[config.mk]
export PLATFORM = asap7
export DESIGN_NAME = dbus_arbiter
export DESIGN_NICKNAME = d
export VERILOG_FILES = /design/src/rtl/dbus_arbiter_pkg.sv /design/src/rtl/dbus_arbiter_rr_arb2.sv /design/src/rtl/dbus_arbiter.sv
export SDC_FILE = /design/constraint.sdc
export NUM_CORES = 1
export LEC_CHECK = 0
export BUFFER_PORTS_ARGS = -buffer_cell BUFx2_ASAP7_75t_R
export CAP_MARGIN = 20
export CORE_MARGIN = 1
export CORE_UTILIZATION = 51
export CORNER = TC
export DETAILED_ROUTE_END_ITERATION = 6
export PLACE_DENSITY_LB_ADDON = 0.25
export SLEW_MARGIN = 10
export SYNTH_ARGS = -nofsm -noshare
export SYNTH_HDL_FRONTEND = slang
export SYNTH_SLANG_ARGS = --single-unit
[constraint.sdc]
# times in ps, capacitances in fF
create_clock -name clk -period 340 [get_ports clk]
set_clock_uncertainty 15 [all_clocks]
set_input_delay 17 -clock clk [delete_from_list [all_inputs] [get_ports clk]]
set_output_delay 17 -clock clk [all_outputs]
set_load 1 [all_outputs]
[src/rtl/dbus_arbiter_pkg.sv]
// Shared types and constants for the two-master data-bus arbiter.
// Window match compares the top WIN_W bits of the byte address against the base.
package dbus_arbiter_pkg;

  typedef enum logic [1:0] {
    ST_IDLE  = 2'd0,
    ST_ISSUE = 2'd1,
    ST_WAIT  = 2'd2,
    ST_RESP  = 2'd3
  } dbus_st_e;

  localparam logic [3:0] WSTB_READ = 4'b0000;
  localparam int         WIN_W     = 12;
  localparam int         NUM_MST   = 2;

  typedef struct packed {
    logic [29:0] addr;
    logic [31:0] wdata;
    logic [3:0]  wstb;
  } dbus_req_t;

  typedef struct packed {
    logic        ack;
    logic        err;
    logic [31:0] rdata;
  } dbus_rsp_t;

endpackage

[src/rtl/dbus_arbiter_rr_arb2.sv]
// Two-way round-robin arbiter: a lone requester wins, a tie goes to the master
// that did not win last. last_grant only moves when the caller accepts a grant.
module rr_arb2 (
  input  logic       clk,
  input  logic       rst_n,
  input  logic [1:0] req,
  input  logic       advance,
  output logic [1:0] gnt
);

  logic last_grant;  // 0 = master 0, 1 = master 1

  always_comb begin
    gnt[0] = req[0] & (~req[1] |  last_grant);
    gnt[1] = req[1] & (~req[0] | ~last_grant);
  end

  // Reset to master 1 so master 0 wins the first tie.
  always_ff @(posedge clk or negedge rst_n) begin
    if (!rst_n)                last_grant <= 1'b1;
    else if (advance && |req)  last_grant <= gnt[1];
  end

endmodule

[src/rtl/dbus_arbiter.sv]
// Two-master arbiter for the word-aligned data bus: arbitrates, sequences one
// access at a time, decodes DMEM/VRAM chip enables and returns data with a 1-cycle ACK.
module dbus_arbiter
  import dbus_arbiter_pkg::*;
#(
  parameter logic [31:0] DMEM_BASE = 32'h0010_0000,
  parameter logic [31:0] VRAM_BASE = 32'h7ff0_0000,
  parameter int          RD_LAT    = 1
) (
  input  logic        clk,
  input  logic        rst_n,
  input  logic        m0_req,
  input  logic [29:0] m0_addr,
  input  logic [31:0] m0_wdata,
  input  logic [3:0]  m0_wstb,
  output logic        m0_ack,
  output logic [31:0] m0_rdata,
  output logic        m0_err,
  input  logic        m1_req,
  input  logic [29:0] m1_addr,
  input  logic [31:0] m1_wdata,
  input  logic [3:0]  m1_wstb,
  output logic        m1_ack,
  output logic [31:0] m1_rdata,
  output logic        m1_err,
  output logic [29:0] maddr,
  output logic [31:0] mdatao,
  output logic [3:0]  mwstb,
  output logic        cem,
  output logic        cev,
  input  logic [31:0] mdatai_dmem,
  input  logic [31:0] mdatai_vram
);

  localparam int CNT_W = $clog2(RD_LAT + 1);

  localparam logic [WIN_W-1:0] DMEM_WIN = DMEM_BASE[31:32-WIN_W];
  localparam logic [WIN_W-1:0] VRAM_WIN = VRAM_BASE[31:32-WIN_W];

  dbus_req_t [NUM_MST-1:0] mreq;
  dbus_rsp_t [NUM_MST-1:0] rsp;
  logic      [NUM_MST-1:0] req;
  logic      [NUM_MST-1:0] gnt;

  dbus_st_e         state;
  logic             cur_mst;
  logic             is_rd;
  logic             hit_dmem;
  logic             hit_vram;
  logic [CNT_W-1:0] cnt;

  dbus_req_t        greq;
  logic [WIN_W-1:0] g_win;
  logic             g_dmem;
  logic             g_vram;
  logic             advance;
  logic             mapped;
  logic             rd_done;
  logic             rsp_go;
  logic [31:0]      rd_sel;

  assign req     = {m1_req, m0_req};
  assign mreq[0] = {m0_addr, m0_wdata, m0_wstb};
  assign mreq[1] = {m1_addr, m1_wdata, m1_wstb};

  assign advance = (state == ST_IDLE) && (|req);

  rr_arb2 u_arb (
    .clk     (clk),
    .rst_n   (rst_n),
    .req     (req),
    .advance (advance),
    .gnt     (gnt)
  );

  // Decode on the granted request so the window hit is registered with the grant.
  always_comb begin
    greq   = gnt[1] ? mreq[1] : mreq[0];
    g_win  = greq.addr[29:30-WIN_W];
    g_dmem = (g_win == DMEM_WIN);
    g_vram = (g_win == VRAM_WIN) && !g_dmem;
  end

  assign mapped  = hit_dmem | hit_vram;
  assign rd_done = (state == ST_WAIT) && (cnt == CNT_W'(1));
  assign rsp_go  = ((state == ST_ISSUE) && !(is_rd && mapped)) || rd_done;
  assign rd_sel  = hit_dmem ? mdatai_dmem : mdatai_vram;

  always_ff @(posedge clk or negedge rst_n) begin
    if (!rst_n) begin
      state    <= ST_IDLE;
      cur_mst  <= 1'b0;
      is_rd    <= 1'b0;
      hit_dmem <= 1'b0;
      hit_vram <= 1'b0;
      cnt      <= '0;
      maddr    <= '0;
      mdatao   <= '0;
      mwstb    <= '0;
      cem      <= 1'b0;
      cev      <= 1'b0;
    end else begin
      case (state)
        ST_IDLE: begin
          if (advance) begin
            cur_mst  <= gnt[1];
            is_rd    <= (greq.wstb == WSTB_READ);
            hit_dmem <= g_dmem;
            hit_vram <= g_vram;
            maddr    <= greq.addr;
            mdatao   <= greq.wdata;
            mwstb    <= greq.wstb;
            cem      <= g_dmem;
            cev      <= g_vram;
            state    <= ST_ISSUE;
          end
        end
        ST_ISSUE: begin
          cem <= 1'b0;
          cev <= 1'b0;
          if (is_rd && mapped) begin
            cnt   <= CNT_W'(RD_LAT);
            state <= ST_WAIT;
          end else begin
            state <= ST_RESP;
          end
        end
        ST_WAIT: begin
          cnt <= cnt - CNT_W'(1);
          if (cnt == CNT_W'(1)) state <= ST_RESP;
        end
        ST_RESP: state <= ST_IDLE;
        default: state <= ST_IDLE;
      endcase
    end
  end

  // Per-master response: ACK/ERR are pulses, RDATA holds its last value between ACKs.
  always_ff @(posedge clk or negedge rst_n) begin
    if (!rst_n) begin
      rsp <= '0;
    end else begin
      for (int m = 0; m < NUM_MST; m++) begin
        rsp[m].ack <= rsp_go && (cur_mst == 1'(m));
        rsp[m].err <= rsp_go && (cur_mst == 1'(m)) && !mapped;
        if (rd_done && (cur_mst == 1'(m)))
          rsp[m].rdata <= rd_sel;
        else if (rsp_go && (cur_mst == 1'(m)))
          rsp[m].rdata <= '0;
      end
    end
  end

  assign m0_ack   = rsp[0].ack;
  assign m0_err   = rsp[0].err;
  assign m0_rdata = rsp[0].rdata;
  assign m1_ack   = rsp[1].ack;
  assign m1_err   = rsp[1].err;
  assign m1_rdata = rsp[1].rdata;

endmodule
==> results.md, run 1 <==
- Run status: finished, violations left
- Failing checks: negative setup slack
- M2 Wirelength: 1100 um
- Comb power frac: 51.2%
- Setup TNS: -167 ps
- Internal power: approximately 1900 uW
- Vias in the first global route: about 10,000
- Initial Util: approximately half
- Via Count: 13,000
- CTS root buffer: BUFx4
- Top Metal Used: M5
- Synth cell types: 27
- Dpl hpwl: between 2000 and 2500 um
- Port buffer count: between 300 and 400
- Global-route wire length before repair: around 5100 um
- Synthesized area per cell: 0.141 um^2
- Drt via density: 6.49
- CTS tree: done
- Ant diodes: 0
- Path depth of the worst reg2reg path: 7
- Max-Cap Viols: 0
- CTS Buffer Depth: 2
- Crit-path slowest cell: DFFASRHQNx1
- Hold Path Class: in -> reg
- Initial drt markers: approximately 320
- Slew Limit Fails: 0
- Actual slew at the worst max-slew pin: ~250 ps
- Ys Warns: 1
- Fmax: about 2800 MHz
- Final hold viol count: 0
- Gr ovfl total: 0
- Cell area after synthesis: around 110 um^2
- DR WL M3: 2370 um
- Nets@finish: approximately 2,100
- Drt drc: 0
- Number of buffers created by CTS: 17
- Worst-path clk slew: approximately 16 ps
- Tcrit/Tclk final: 104%
- Worst path bufs/invs: 3
- FF-to-FF End: mdatao[24]$_DFFE_PN0P_
- Layout area overhead: 74.3%
- R2r startpoint: u_arb.last_grant$_DFFE_PN1P_
- GRT Total Usage: between 10% and 20%
- Min-Delay Endpoint: is_rd$_DFFE_PN0P_
- Dpl ws: between 50 and 60 ps
- Worst reg2reg setup slack: -14 ps
- Gpl congestion: 0.565
- Largest net degree at the start of global routing: 124
- FF+latch count, synth: ~140
- Die Span X: roughly 17 um
- Die footprint: 282 um^2
- Final critical delay including setup and external delays: between 300 and 400 ps
- RSZ-0062 raised after global routing: false
- Clock Power Share: between 10% and 20%
- CP Class: reg -> reg
- Worst hold slack: 3.76 ps
- Die H: roughly 17 um
- DR pass1 iterations: 4
- Critical-path maximum fanout: about 120
- Critical Path Start Type: flop
- WHS Path Cells: 6
- Final Worst Setup Slack: -13.9 ps
- Post_cts resized: 0
- Most common cell on crit path: BUFx2
- Hold_sp: m0_wstb[1]
- I/O pin total: 336
- M4 WL post-DR: ~630 um
- Critical path capture point type: flop
- Share of cells above drive strength 1: approximately three fifths
- ANT nets after route: 0
- WL/cell: approximately 2.2 um
- Largest delay contributor family on the critical path: compound AO/OA/AOI/OAI gates
- Gate Count Post-Synth: approximately 790
- Num rows: 54
- Critical Path, Cell by Cell: OAI21x1, BUFx24, NAND2x1, OA211x2, BUFx2, AOI21x1, BUFx2
- Worst endpoint required time: roughly 400 ps
- Clk sinks: approximately 140
- Switch share: 37.8%
- H-tree levels: 4
- Max incr delay on CP: between 70 and 80 ps
- Routed WL: around 4300 um
- Flop pwr share: about 33%
- Setup violations, final: 23
- Worst slew margin: between 20% and 30%
- Sequential-to-total area share from yosys stat: about 49%
- Pwr dens: between 15,000 and 20,000 nW/um^2
- Worst vdd ir: a little over 6 mV
- Pleak: 0.152 uW
- Core Area: 215 um^2
- Sw Pwr: 1130 uW
- Crit path DAT: approximately 400 ps
- Clock Latency Late Sink: about 83 ps
[power by group through the flow]
| stage | combinational (uW) | clock, uW | sequential (uW) |
|---|---|---|---|
| 2_1_floorplan | 744 | 0 | 949 |
| 6_report | 1530 | 474 | 983 |
| 4_1_cts | 1230 | 471 | 962 |
| 5_1_grt | 1580 | 486 | 989 |
| 3_5_place_dp | 1080 | 0 | 974 |
| 3_3_place_gp | 1070 | 0 | 969 |
[worst reg2reg max path: cells and delay by family, from the launching register on]
kind / cells / stage delay, ps
compound gates: 3 / 83
flops: 1 / 72
simple gates: 1 / 85
buf+inv: 3 / 81
[cell type report]
type,instances,area (um^2)
Timing Repair Buffer,975,72.7
Sequential cell,144,54.6
Multi-Input combinational cell,400,43.6
Fill cell,586,20.7
Inverter,195,8.56
Tie cell,144,6.30
Clock buffer,19,3.72
Tap cell,108,3.15
Clock inverter,12,1.68
[layout by cell type (no fill, tap or decap), types with 3 or more instances in the layout]
cell type	netlist	layout
AOI21x1	84	84
OAI21x1	5	5
BUFx10	1	16
OA21x2	23	23
INVx6	0	4
BUFx2	38	947
BUFx3	3	12
NOR2x1	6	6
AND3x1	9	9
AND4x1	4	4
INVx1	194	193
OA211x2	53	53
NAND2x1	54	54
AO21x1	6	6
OR5x1	4	4
OAI22x1	64	64
OR3x1	16	16
TIEHIx1	1	144
INVx5	0	3
AND2x2	64	64
BUFx6f	8	14
DFFASRHQNx1	144	144
[stage by stage]
| stage | instances | power (uW) | area (um^2) | util [%] |
|---|---|---|---|---|
| final | 1997 | 2980 | 194 | 90.4 |
| after floorplan | 934 | 1690 | 118 | - |
| after detailed placement | 1350 | 2060 | 144 | 67.0 |
| after global routing | 1997 | 3050 | 194 | 90.4 |
| after CTS | 1661 | 2660 | 170 | 79.0 |
| after global placement | 1350 | 2040 | 144 | 67.0 |
[worst max path at each step]
stage	cells after the start	end	startpoint	slack [ps]
2_1_floorplan	6	m1_rdata[10]$_DFFE_PN0P_	state[1]$_DFFE_PN0P_	76
3_3_place_gp	5	hit_vram$_DFFE_PN0P_	u_arb.last_grant$_DFFE_PN1P_	57
3_5_place_dp	5	m0_rdata[7]$_DFFE_PN0P_	state[1]$_DFFE_PN0P_	52
4_1_cts	7	maddr[12]$_DFFE_PN0P_	state[0]$_DFFE_PN0P_	24
5_1_grt	9	hit_dmem$_DFFE_PN0P_	u_arb.last_grant$_DFFE_PN1P_	2
6_report	7	mdatao[24]$_DFFE_PN0P_	u_arb.last_grant$_DFFE_PN1P_	-14
[repair_timing]
action,4_1_cts,5_1_grt
endpoints found under the setup margin,0,3
setup buffers,0,3
hold buffers,280,333
endpoints found under the hold margin,187,73
[kinds of logic after synthesis]
kind of cell	Yosys count	share of synthesized area, %
buffers and inverters	246	11.9
AO/OA/AOI/OAI	238	26.2
AND/OR/NAND/NOR	161	12.8
flip-flops	144	49.0
XOR/XNOR	1	0.144
other	1	0.0392
[flip-flops by register name, summed over array words and instances (netlist names)]
register / count
m0_err: 1
cem: 1
m0_ack: 1
cur_mst: 1
m0_rdata: 32
m1_rdata: 32
maddr: 30
mdatao: 32
state: 2
hit_vram: 1
m1_ack: 1
mwstb: 4
m1_err: 1
u_arb.last_grant: 1
is_rd: 1
cev: 1
hit_dmem: 1
cnt: 1
[metal layers]
| metal | up-vias | track usage (%) |
|---|---|---|
| M1 | 4571 | - |
| M2 | 6710 | 27.1 |
| M3 | 1429 | 29.9 |
| M4 | 255 | 6.65 |
| M5 | 0 | 5.57 |
| M6 | 0 | 0 |
| M7 | - | 0 |
[Yosys cell counts, drive strengths merged]
cell / count / area, um^2
AND2: 64 / 5.60
AND3: 9 / 0.787
AND4: 4 / 0.408
AO21: 6 / 0.525
AO22: 2 / 0.262
AOI21: 84 / 9.80
BUF: 51 / 4.67
DFFASRHQN: 144 / 54.6
INV: 195 / 8.54
NAND2: 54 / 4.72
NOR2: 6 / 0.525
OA21: 23 / 2.35
OA211: 53 / 6.18
OA22: 1 / 0.146
OAI21: 5 / 0.583
OAI22: 64 / 9.33
OR2: 2 / 0.175
OR3: 16 / 1.40
OR4: 2 / 0.204
OR5: 4 / 0.467
TIEHI: 1 / 0.0437
XOR2: 1 / 0.160
No activity file was read; power rests on OpenSTA's default activity.
==> run 2, diff against run 1 <==
--- a/config.mk
+++ b/config.mk
@@ -12,6 +12,7 @@
 export CORNER = TC
 export DETAILED_ROUTE_END_ITERATION = 6
 export PLACE_DENSITY_LB_ADDON = 0.25
+export RECOVER_POWER = 100
 export SLEW_MARGIN = 10
 export SYNTH_ARGS = -nofsm -noshare
 export SYNTH_HDL_FRONTEND = slang
==> run 2 against run 1 <==
- clock power about the same
- routed wire length decreased by 0.14%
- total power fell by 0.60%
- the run still ends with negative setup slack unresolved
- design area shrank 0.28%
- sequential cell count unchanged
- sequential power barely moved
==> results.md, run 2 (synthesis results as in run 1) <==
- Crit. Startpoint: u_arb.last_grant$_DFFE_PN1P_
- GR peak layer: M3
- Critical-path maximum fanout: around 120
- Core Area: between 200 and 250 um^2
- Drt drc: 0
- Worst vdd ir: about 6 mV
- Worst endpoint required time: 389 ps
- Sw Pwr: roughly 1100 uW
- Num rows: 54
- Port buffer count: between 300 and 400
- Routing usage on M4: under 10%
- Vias in the first global route: 10,400
- Switch share: between 30% and 40%
- Worst slew margin: between 20 and 25%
- Via Count: 13,000
- Comb power frac: 50.9%
- Critical Path, Cell by Cell: OAI21x1, BUFx24, OA211x2, BUFx2, AOI21x1, BUFx2
- Layout area overhead: 73.8%
- Largest delay contributor family on the critical path: compound AO/OA/AOI/OAI gates
- CP Class: reg -> reg
- Die H: 16.8 um
- Final critical delay including setup and external delays: 369 ps
- Worst-path clk slew: between 15 and 20 ps
- DR WL M3: between 2000 and 2500 um
- Crit. path cell count: 6
- Initial drt markers: just under 300
- CTS root buffer: BUFx4
- Global-route M2 utilization: 27.1%
- Final hold viol count: 0
- H-tree levels: 4
- Final Worst Setup Slack: -29.2 ps
- CTS Buffer Depth: 2
- FF-to-FF End: mdatao[20]$_DFFE_PN0P_
- Slew Limit Fails: 0
- Fmax: approximately 2700 MHz
- Pleak: roughly 0.15 uW
- Gpl congestion: around 0.57
- Drt via density: 6.49
- Placed Area: approximately 140 um^2
- Pwr dens: roughly 15,000 nW/um^2
- Hold Path Class: in -> reg
- Initial Util: between 50% and 60%
- Most common cell on crit path: BUFx2
- Dpl ws: 52.4 ps
- Commonest cells after routing, fill and taps aside: BUFx2 (956), INVx1 (193), DFFASRHQNx1 (144), TIEHIx1 (144), AOI21x1 (84)
- Die footprint: approximately 280 um^2
- Max-Cap Viols: 0
- Critical path capture point type: flop
- Leading cell type in the layout, fill and taps excluded: BUFx2
- Largest net degree at the start of global routing: approximately 120
- M3 usage: 29.9%
- Post_cts resized: 0
- R2r startpoint: u_arb.last_grant$_DFFE_PN1P_
- Fillcell total: just under 600
- Dpl hpwl: a little over 2000 um
- GRT Total Usage: approximately 14%
- I/O pin total: 336
- ANT nets after route: 0
- Nets@finish: 2,077
- WL/cell: about 2.2 um
- Total power draw: 2960 uW
- Number of buffers created by CTS: 17
- Clock Power Share: about 16%
- Critical path destination: mdatao[20]$_DFFE_PN0P_
- Worst reg2reg setup slack: -29 ps
- Die Span X: 16.8 um
- Max incr delay on CP: ~77 ps
- Critical Path Start Type: flop
- Routed WL: around 4300 um
- Worst path bufs/invs: 3
- Internal power: 1840 uW
- Global-route wire length before repair: between 5000 and 6000 um
- Failing checks: negative setup slack
- Clk sinks: 144
- Crit-path slowest cell: OA211x2
- Gr ovfl total: 0
- Actual slew at the worst max-slew pin: roughly 250 ps
- M2 Wirelength: about 1100 um
- Run status: finished, violations left
- Flop pwr share: 33.1%
- Setup violations, final: 39
- Ant diodes: 0
- M4 WL post-DR: around 630 um
- Clock Latency Late Sink: about 83 ps
- CTS tree: done
- Share of cells above drive strength 1: between 60% and 70%
- Crit path DAT: ~420 ps
- Path depth of the worst reg2reg path: 6
- Design area: 194 um^2
- Tcrit/Tclk final: 109%
- DR pass1 iterations: 4
- Hold_sp: m0_wstb[1]
==> run 2: cell types whose count changed in the layout (fill, tap and decap cells not counted) <==
| cell | before | now |
|---|---|---|
| BUFx6f | 14 | 7 |
| BUFx3 | 12 | 10 |
| BUFx2 | 947 | 956 |
==> run 2: layout make-up <==
type	instances	area, um^2	share of cell area (%)
clock buffers	19	3.72	1.92
flip-flops and latches	144	54.6	28.2
tie cells	144	6.30	3.25
repair buffers	975	72.1	37.2
well taps	108	3.15	1.63
inverters	195	8.56	4.42
multi-input cells	400	43.6	22.5
clock inverters	12	1.68	0.865
==> run 2: worst min path at each step <==
| stage | slack [ps] | end | depth (start not counted) |
|---|---|---|---|
| final | 4 | is_rd$_DFFE_PN0P_ | 6 |
| after global routing | 1 | is_rd$_DFFE_PN0P_ | 6 |
| after CTS | -45 | maddr[6]$_DFFE_PN0P_ | 4 |
| after detailed placement | 29 | mdatao[23]$_DFFE_PN0P_ | 1 |
| after global placement | 29 | mdatao[23]$_DFFE_PN0P_ | 1 |
| after floorplan | -25 | u_arb.last_grant$_DFFE_PN1P_ | 0 |
==> run 2: per-stage QoR <==
step                      utilization [%]  TNS, ps  hold WS (ps)  instances
final                                90.1     -687          3.95       1997
after CTS                            79.0        0         -45.3       1661
after global placement               67.0        0          28.9       1350
after floorplan                         -        0         -24.7        934
after detailed placement             67.0        0          29.2       1350
after global routing                 90.1    -7.97          1.49       1997
==> run 2: layer usage <==
metal / vias to the layer above / part of all wire, %
M1: 4571 / -
M2: 6668 / 25
M3: 1461 / 55
M4: 261 / 15
M5: 0 / 5.4
M6: 0 / 0
M7: - / 0
==> run 2: power by group through the flow <==
stage / Clock [uW] / Sequential (uW) / Combinational, uW
after floorplan: 0 / 949 / 744
after global placement: 0 / 969 / 1070
after detailed placement: 0 / 974 / 1080
after CTS: 471 / 962 / 1230
after global routing: 486 / 989 / 1560
final: 474 / 982 / 1510
==> run 2: worst register-to-register path: stages (launching register included) <==
cell	delay, ps
DFFASRHQNx1	69
OAI21x1	21
BUFx24	34
OA211x2	152
BUFx2	24
AOI21x1	14
BUFx2	22
==> run 2: timing repair <==
item | CTS | global route
hold endpoints to repair | 187 | 73
endpoints found under the setup margin | 0 | 3
setup buffers | 0 | 3
hold buffers | 280 | 333
==> run 3, diff against run 2 <==
--- a/config.mk
+++ b/config.mk
@@ -7,6 +7,7 @@
 export LEC_CHECK = 0
 export BUFFER_PORTS_ARGS = -buffer_cell BUFx2_ASAP7_75t_R
 export CAP_MARGIN = 20
+export CORE_ASPECT_RATIO = 0.75
 export CORE_MARGIN = 1
 export CORE_UTILIZATION = 51
 export CORNER = TC
==> run 3 against run 2 <==
- the run ends with negative hold slack, negative setup slack unresolved
- highest routed layer unchanged
- routed wire length decreased by 4.1%
- design area decreased by 1.3%
- die area rose by 0.22%
- sequential power fell by 0.6%
- final cell count fell by 1.6%
- total power fell by 0.93%
- global-route usage is 0.081 points higher
==> results.md, run 3 (synthesis results as in run 1) <==
- Pleak: roughly 0.15 uW
- CP Class: reg -> reg
- Non-Filler Instances: about 2,000
- Die H: 14.8 um
- Pwr dens: 15,400 nW/um^2
- GRT Total Usage: between 10 and 15%
- Core Area: 216 um^2
- Setup violations, final: 1
- Ant diodes: 0
- Via Count: about 13,000
- Dpl ws: 44.4 ps
- Critical Path Start Type: flop
- Worst reg2reg setup slack: -13 ps
- Leading cell type in the layout, fill and taps excluded: BUFx2
- Routed WL: ~4100 um
- Crit path DAT: 404 ps
- Failing checks: negative hold slack, negative setup slack
- Worst-path clk slew: ~16 ps
- Clock Power Share: 15.8%
- Hold Path Class: in -> reg
- Global-route wire length before repair: around 5000 um
- Hold_sp: m0_wdata[2]
- R2r startpoint: u_arb.last_grant$_DFFE_PN1P_
- WL/cell: 2.10 um
- DR WL M3: approximately 2200 um
- CTS Buffer Depth: 2
- Drt drc: 0
- Internal power: around 1800 uW
- Final critical delay including setup and external delays: roughly 350 ps
- Port buffer count: around 340
- Dpl hpwl: approximately 2100 um
- Share of cells above drive strength 1: 60.6%
- Die Span X: ~19 um
- Tcrit/Tclk final: 104%
- Actual slew at the worst max-slew pin: roughly 250 ps
- FF-to-FF End: is_rd$_DFFE_PN0P_
- Initial drt markers: roughly 330
- Num rows: 47
- I/O pin total: around 340
- Sw Pwr: about 1100 uW
- DR pass1 iterations: 4
- H-tree levels: 4
- Design area: 191 um^2
- Largest net degree at the start of global routing: 73
- Worst endpoint required time: 390 ps
- Worst hold slack: -6.86 ps
- Fillcell total: ~650
- Vias in the first global route: ~10,000
- Commonest cells after routing, fill and taps aside: BUFx2 (946), INVx1 (193), DFFASRHQNx1 (144), TIEHIx1 (144), AOI21x1 (84)
- Run status: finished, violations left
- Post_cts resized: 0
- Placed Cells: approximately 1,300
- Drt via density: about 6.4
- Final Worst Setup Slack: -13.4 ps
- Flop pwr share: between 30% and 40%
- Max-Cap Viols: 0
- Gpl congestion: between 0.5 and 0.6
- WHS Path Cells: 6
- M4 WL post-DR: between 500 and 600 um
- ANT nets after route: 0
- Nets@finish: between 2,000 and 2,500
- Clock Latency Late Sink: approximately 85 ps
- Die footprint: 282 um^2
- Final hold viol count: 8
- M2 Wirelength: roughly 1200 um
- Min-Delay Endpoint: mdatao[2]$_DFFE_PN0P_
- Clk sinks: between 100 and 150
- CTS root buffer: BUFx4
- Number of buffers created by CTS: 17
- Slew Limit Fails: 0
- Setup TNS: -13.4 ps
- Critical path capture point type: flop
- Initial Util: around 52%
- Worst vdd ir: 5.26 mV
- CTS tree: done
- Switch share: 37.4%
- Critical-path maximum fanout: just over 50
- Comb power frac: ~51%
- Total power draw: about 3000 uW
- Gr ovfl total: 0
- Placed Area: between 100 and 150 um^2
- Fmax: 2830 MHz
- Worst slew margin: between 20% and 30%
- Layout area overhead: 71.6%
- Path depth of the worst reg2reg path: 8
- Post-CTS Setup Bufs: 0
[run 3: cell type report]
type	instances	area [um^2]	share of cell area [%]
timing repair buffer	957	70.6	36.9
tap	94	2.74	1.43
tie	144	6.30	3.29
inverter	195	8.56	4.47
sequential	144	54.6	28.5
multi-input combinational	400	43.6	22.8
clock buffer	21	3.86	2.02
clock inverter	11	1.01	0.526
[run 3: critical path, cell delays in order (launching register included)]
cell and delay (ps):
DFFASRHQNx1 76, OAI21x1 22, BUFx6f 34, OR5x1 62, BUFx2 23, AND3x1 18
BUFx2 20, AOI21x1 12, BUFx2 22
[run 3: per-stage QoR]
stage,utilization (%),hold slack (ps)
after floorplan,-,-24.7
after global placement,66.1,33.6
after detailed placement,66.1,30.3
after CTS,77.7,-45.2
after global routing,88.6,-9.80
final,88.6,-6.86
[run 3: layer usage]
metal  part of all wire, %  global-route usage (%)  vias to the layer above
M7                       0                       0                        -
M6                       0                       0                        0
M5                     5.6                    5.14                        0
M4                      14                    6.95                      265
M3                      52                    28.6                     1305
M2                      28                    29.1                     6513
M1                       -                       -                     4536
[run 3: how the worst max path moves through the flow]
stage                                            start  cells after the start  slack, ps                       end
after floorplan                   state[1]$_DFFE_PN0P_                      6         76  m1_rdata[10]$_DFFE_PN0P_
after global placement    u_arb.last_grant$_DFFE_PN1P_                      5         47      hit_vram$_DFFE_PN0P_
after detailed placement  u_arb.last_grant$_DFFE_PN1P_                      5         44      hit_vram$_DFFE_PN0P_
after CTS                         state[1]$_DFFE_PN0P_                      7         20     mdatao[5]$_DFFE_PN0P_
after global routing      u_arb.last_grant$_DFFE_PN1P_                      8        -10         is_rd$_DFFE_PN0P_
final                     u_arb.last_grant$_DFFE_PN1P_                      8        -13         is_rd$_DFFE_PN0P_
[run 3: power by group through the flow]
stage	clock (uW)	sequential, uW	combinational [uW]
floorplan	0	949	744
global placement	0	967	1060
detailed placement	0	972	1070
CTS	459	962	1210
global route	476	984	1550
finish	464	976	1500
[run 3: what timing repair did]
action	in CTS	in global routing
hold buffers	275	328
setup endpoints to repair	0	0
endpoints found under the hold margin	190	74
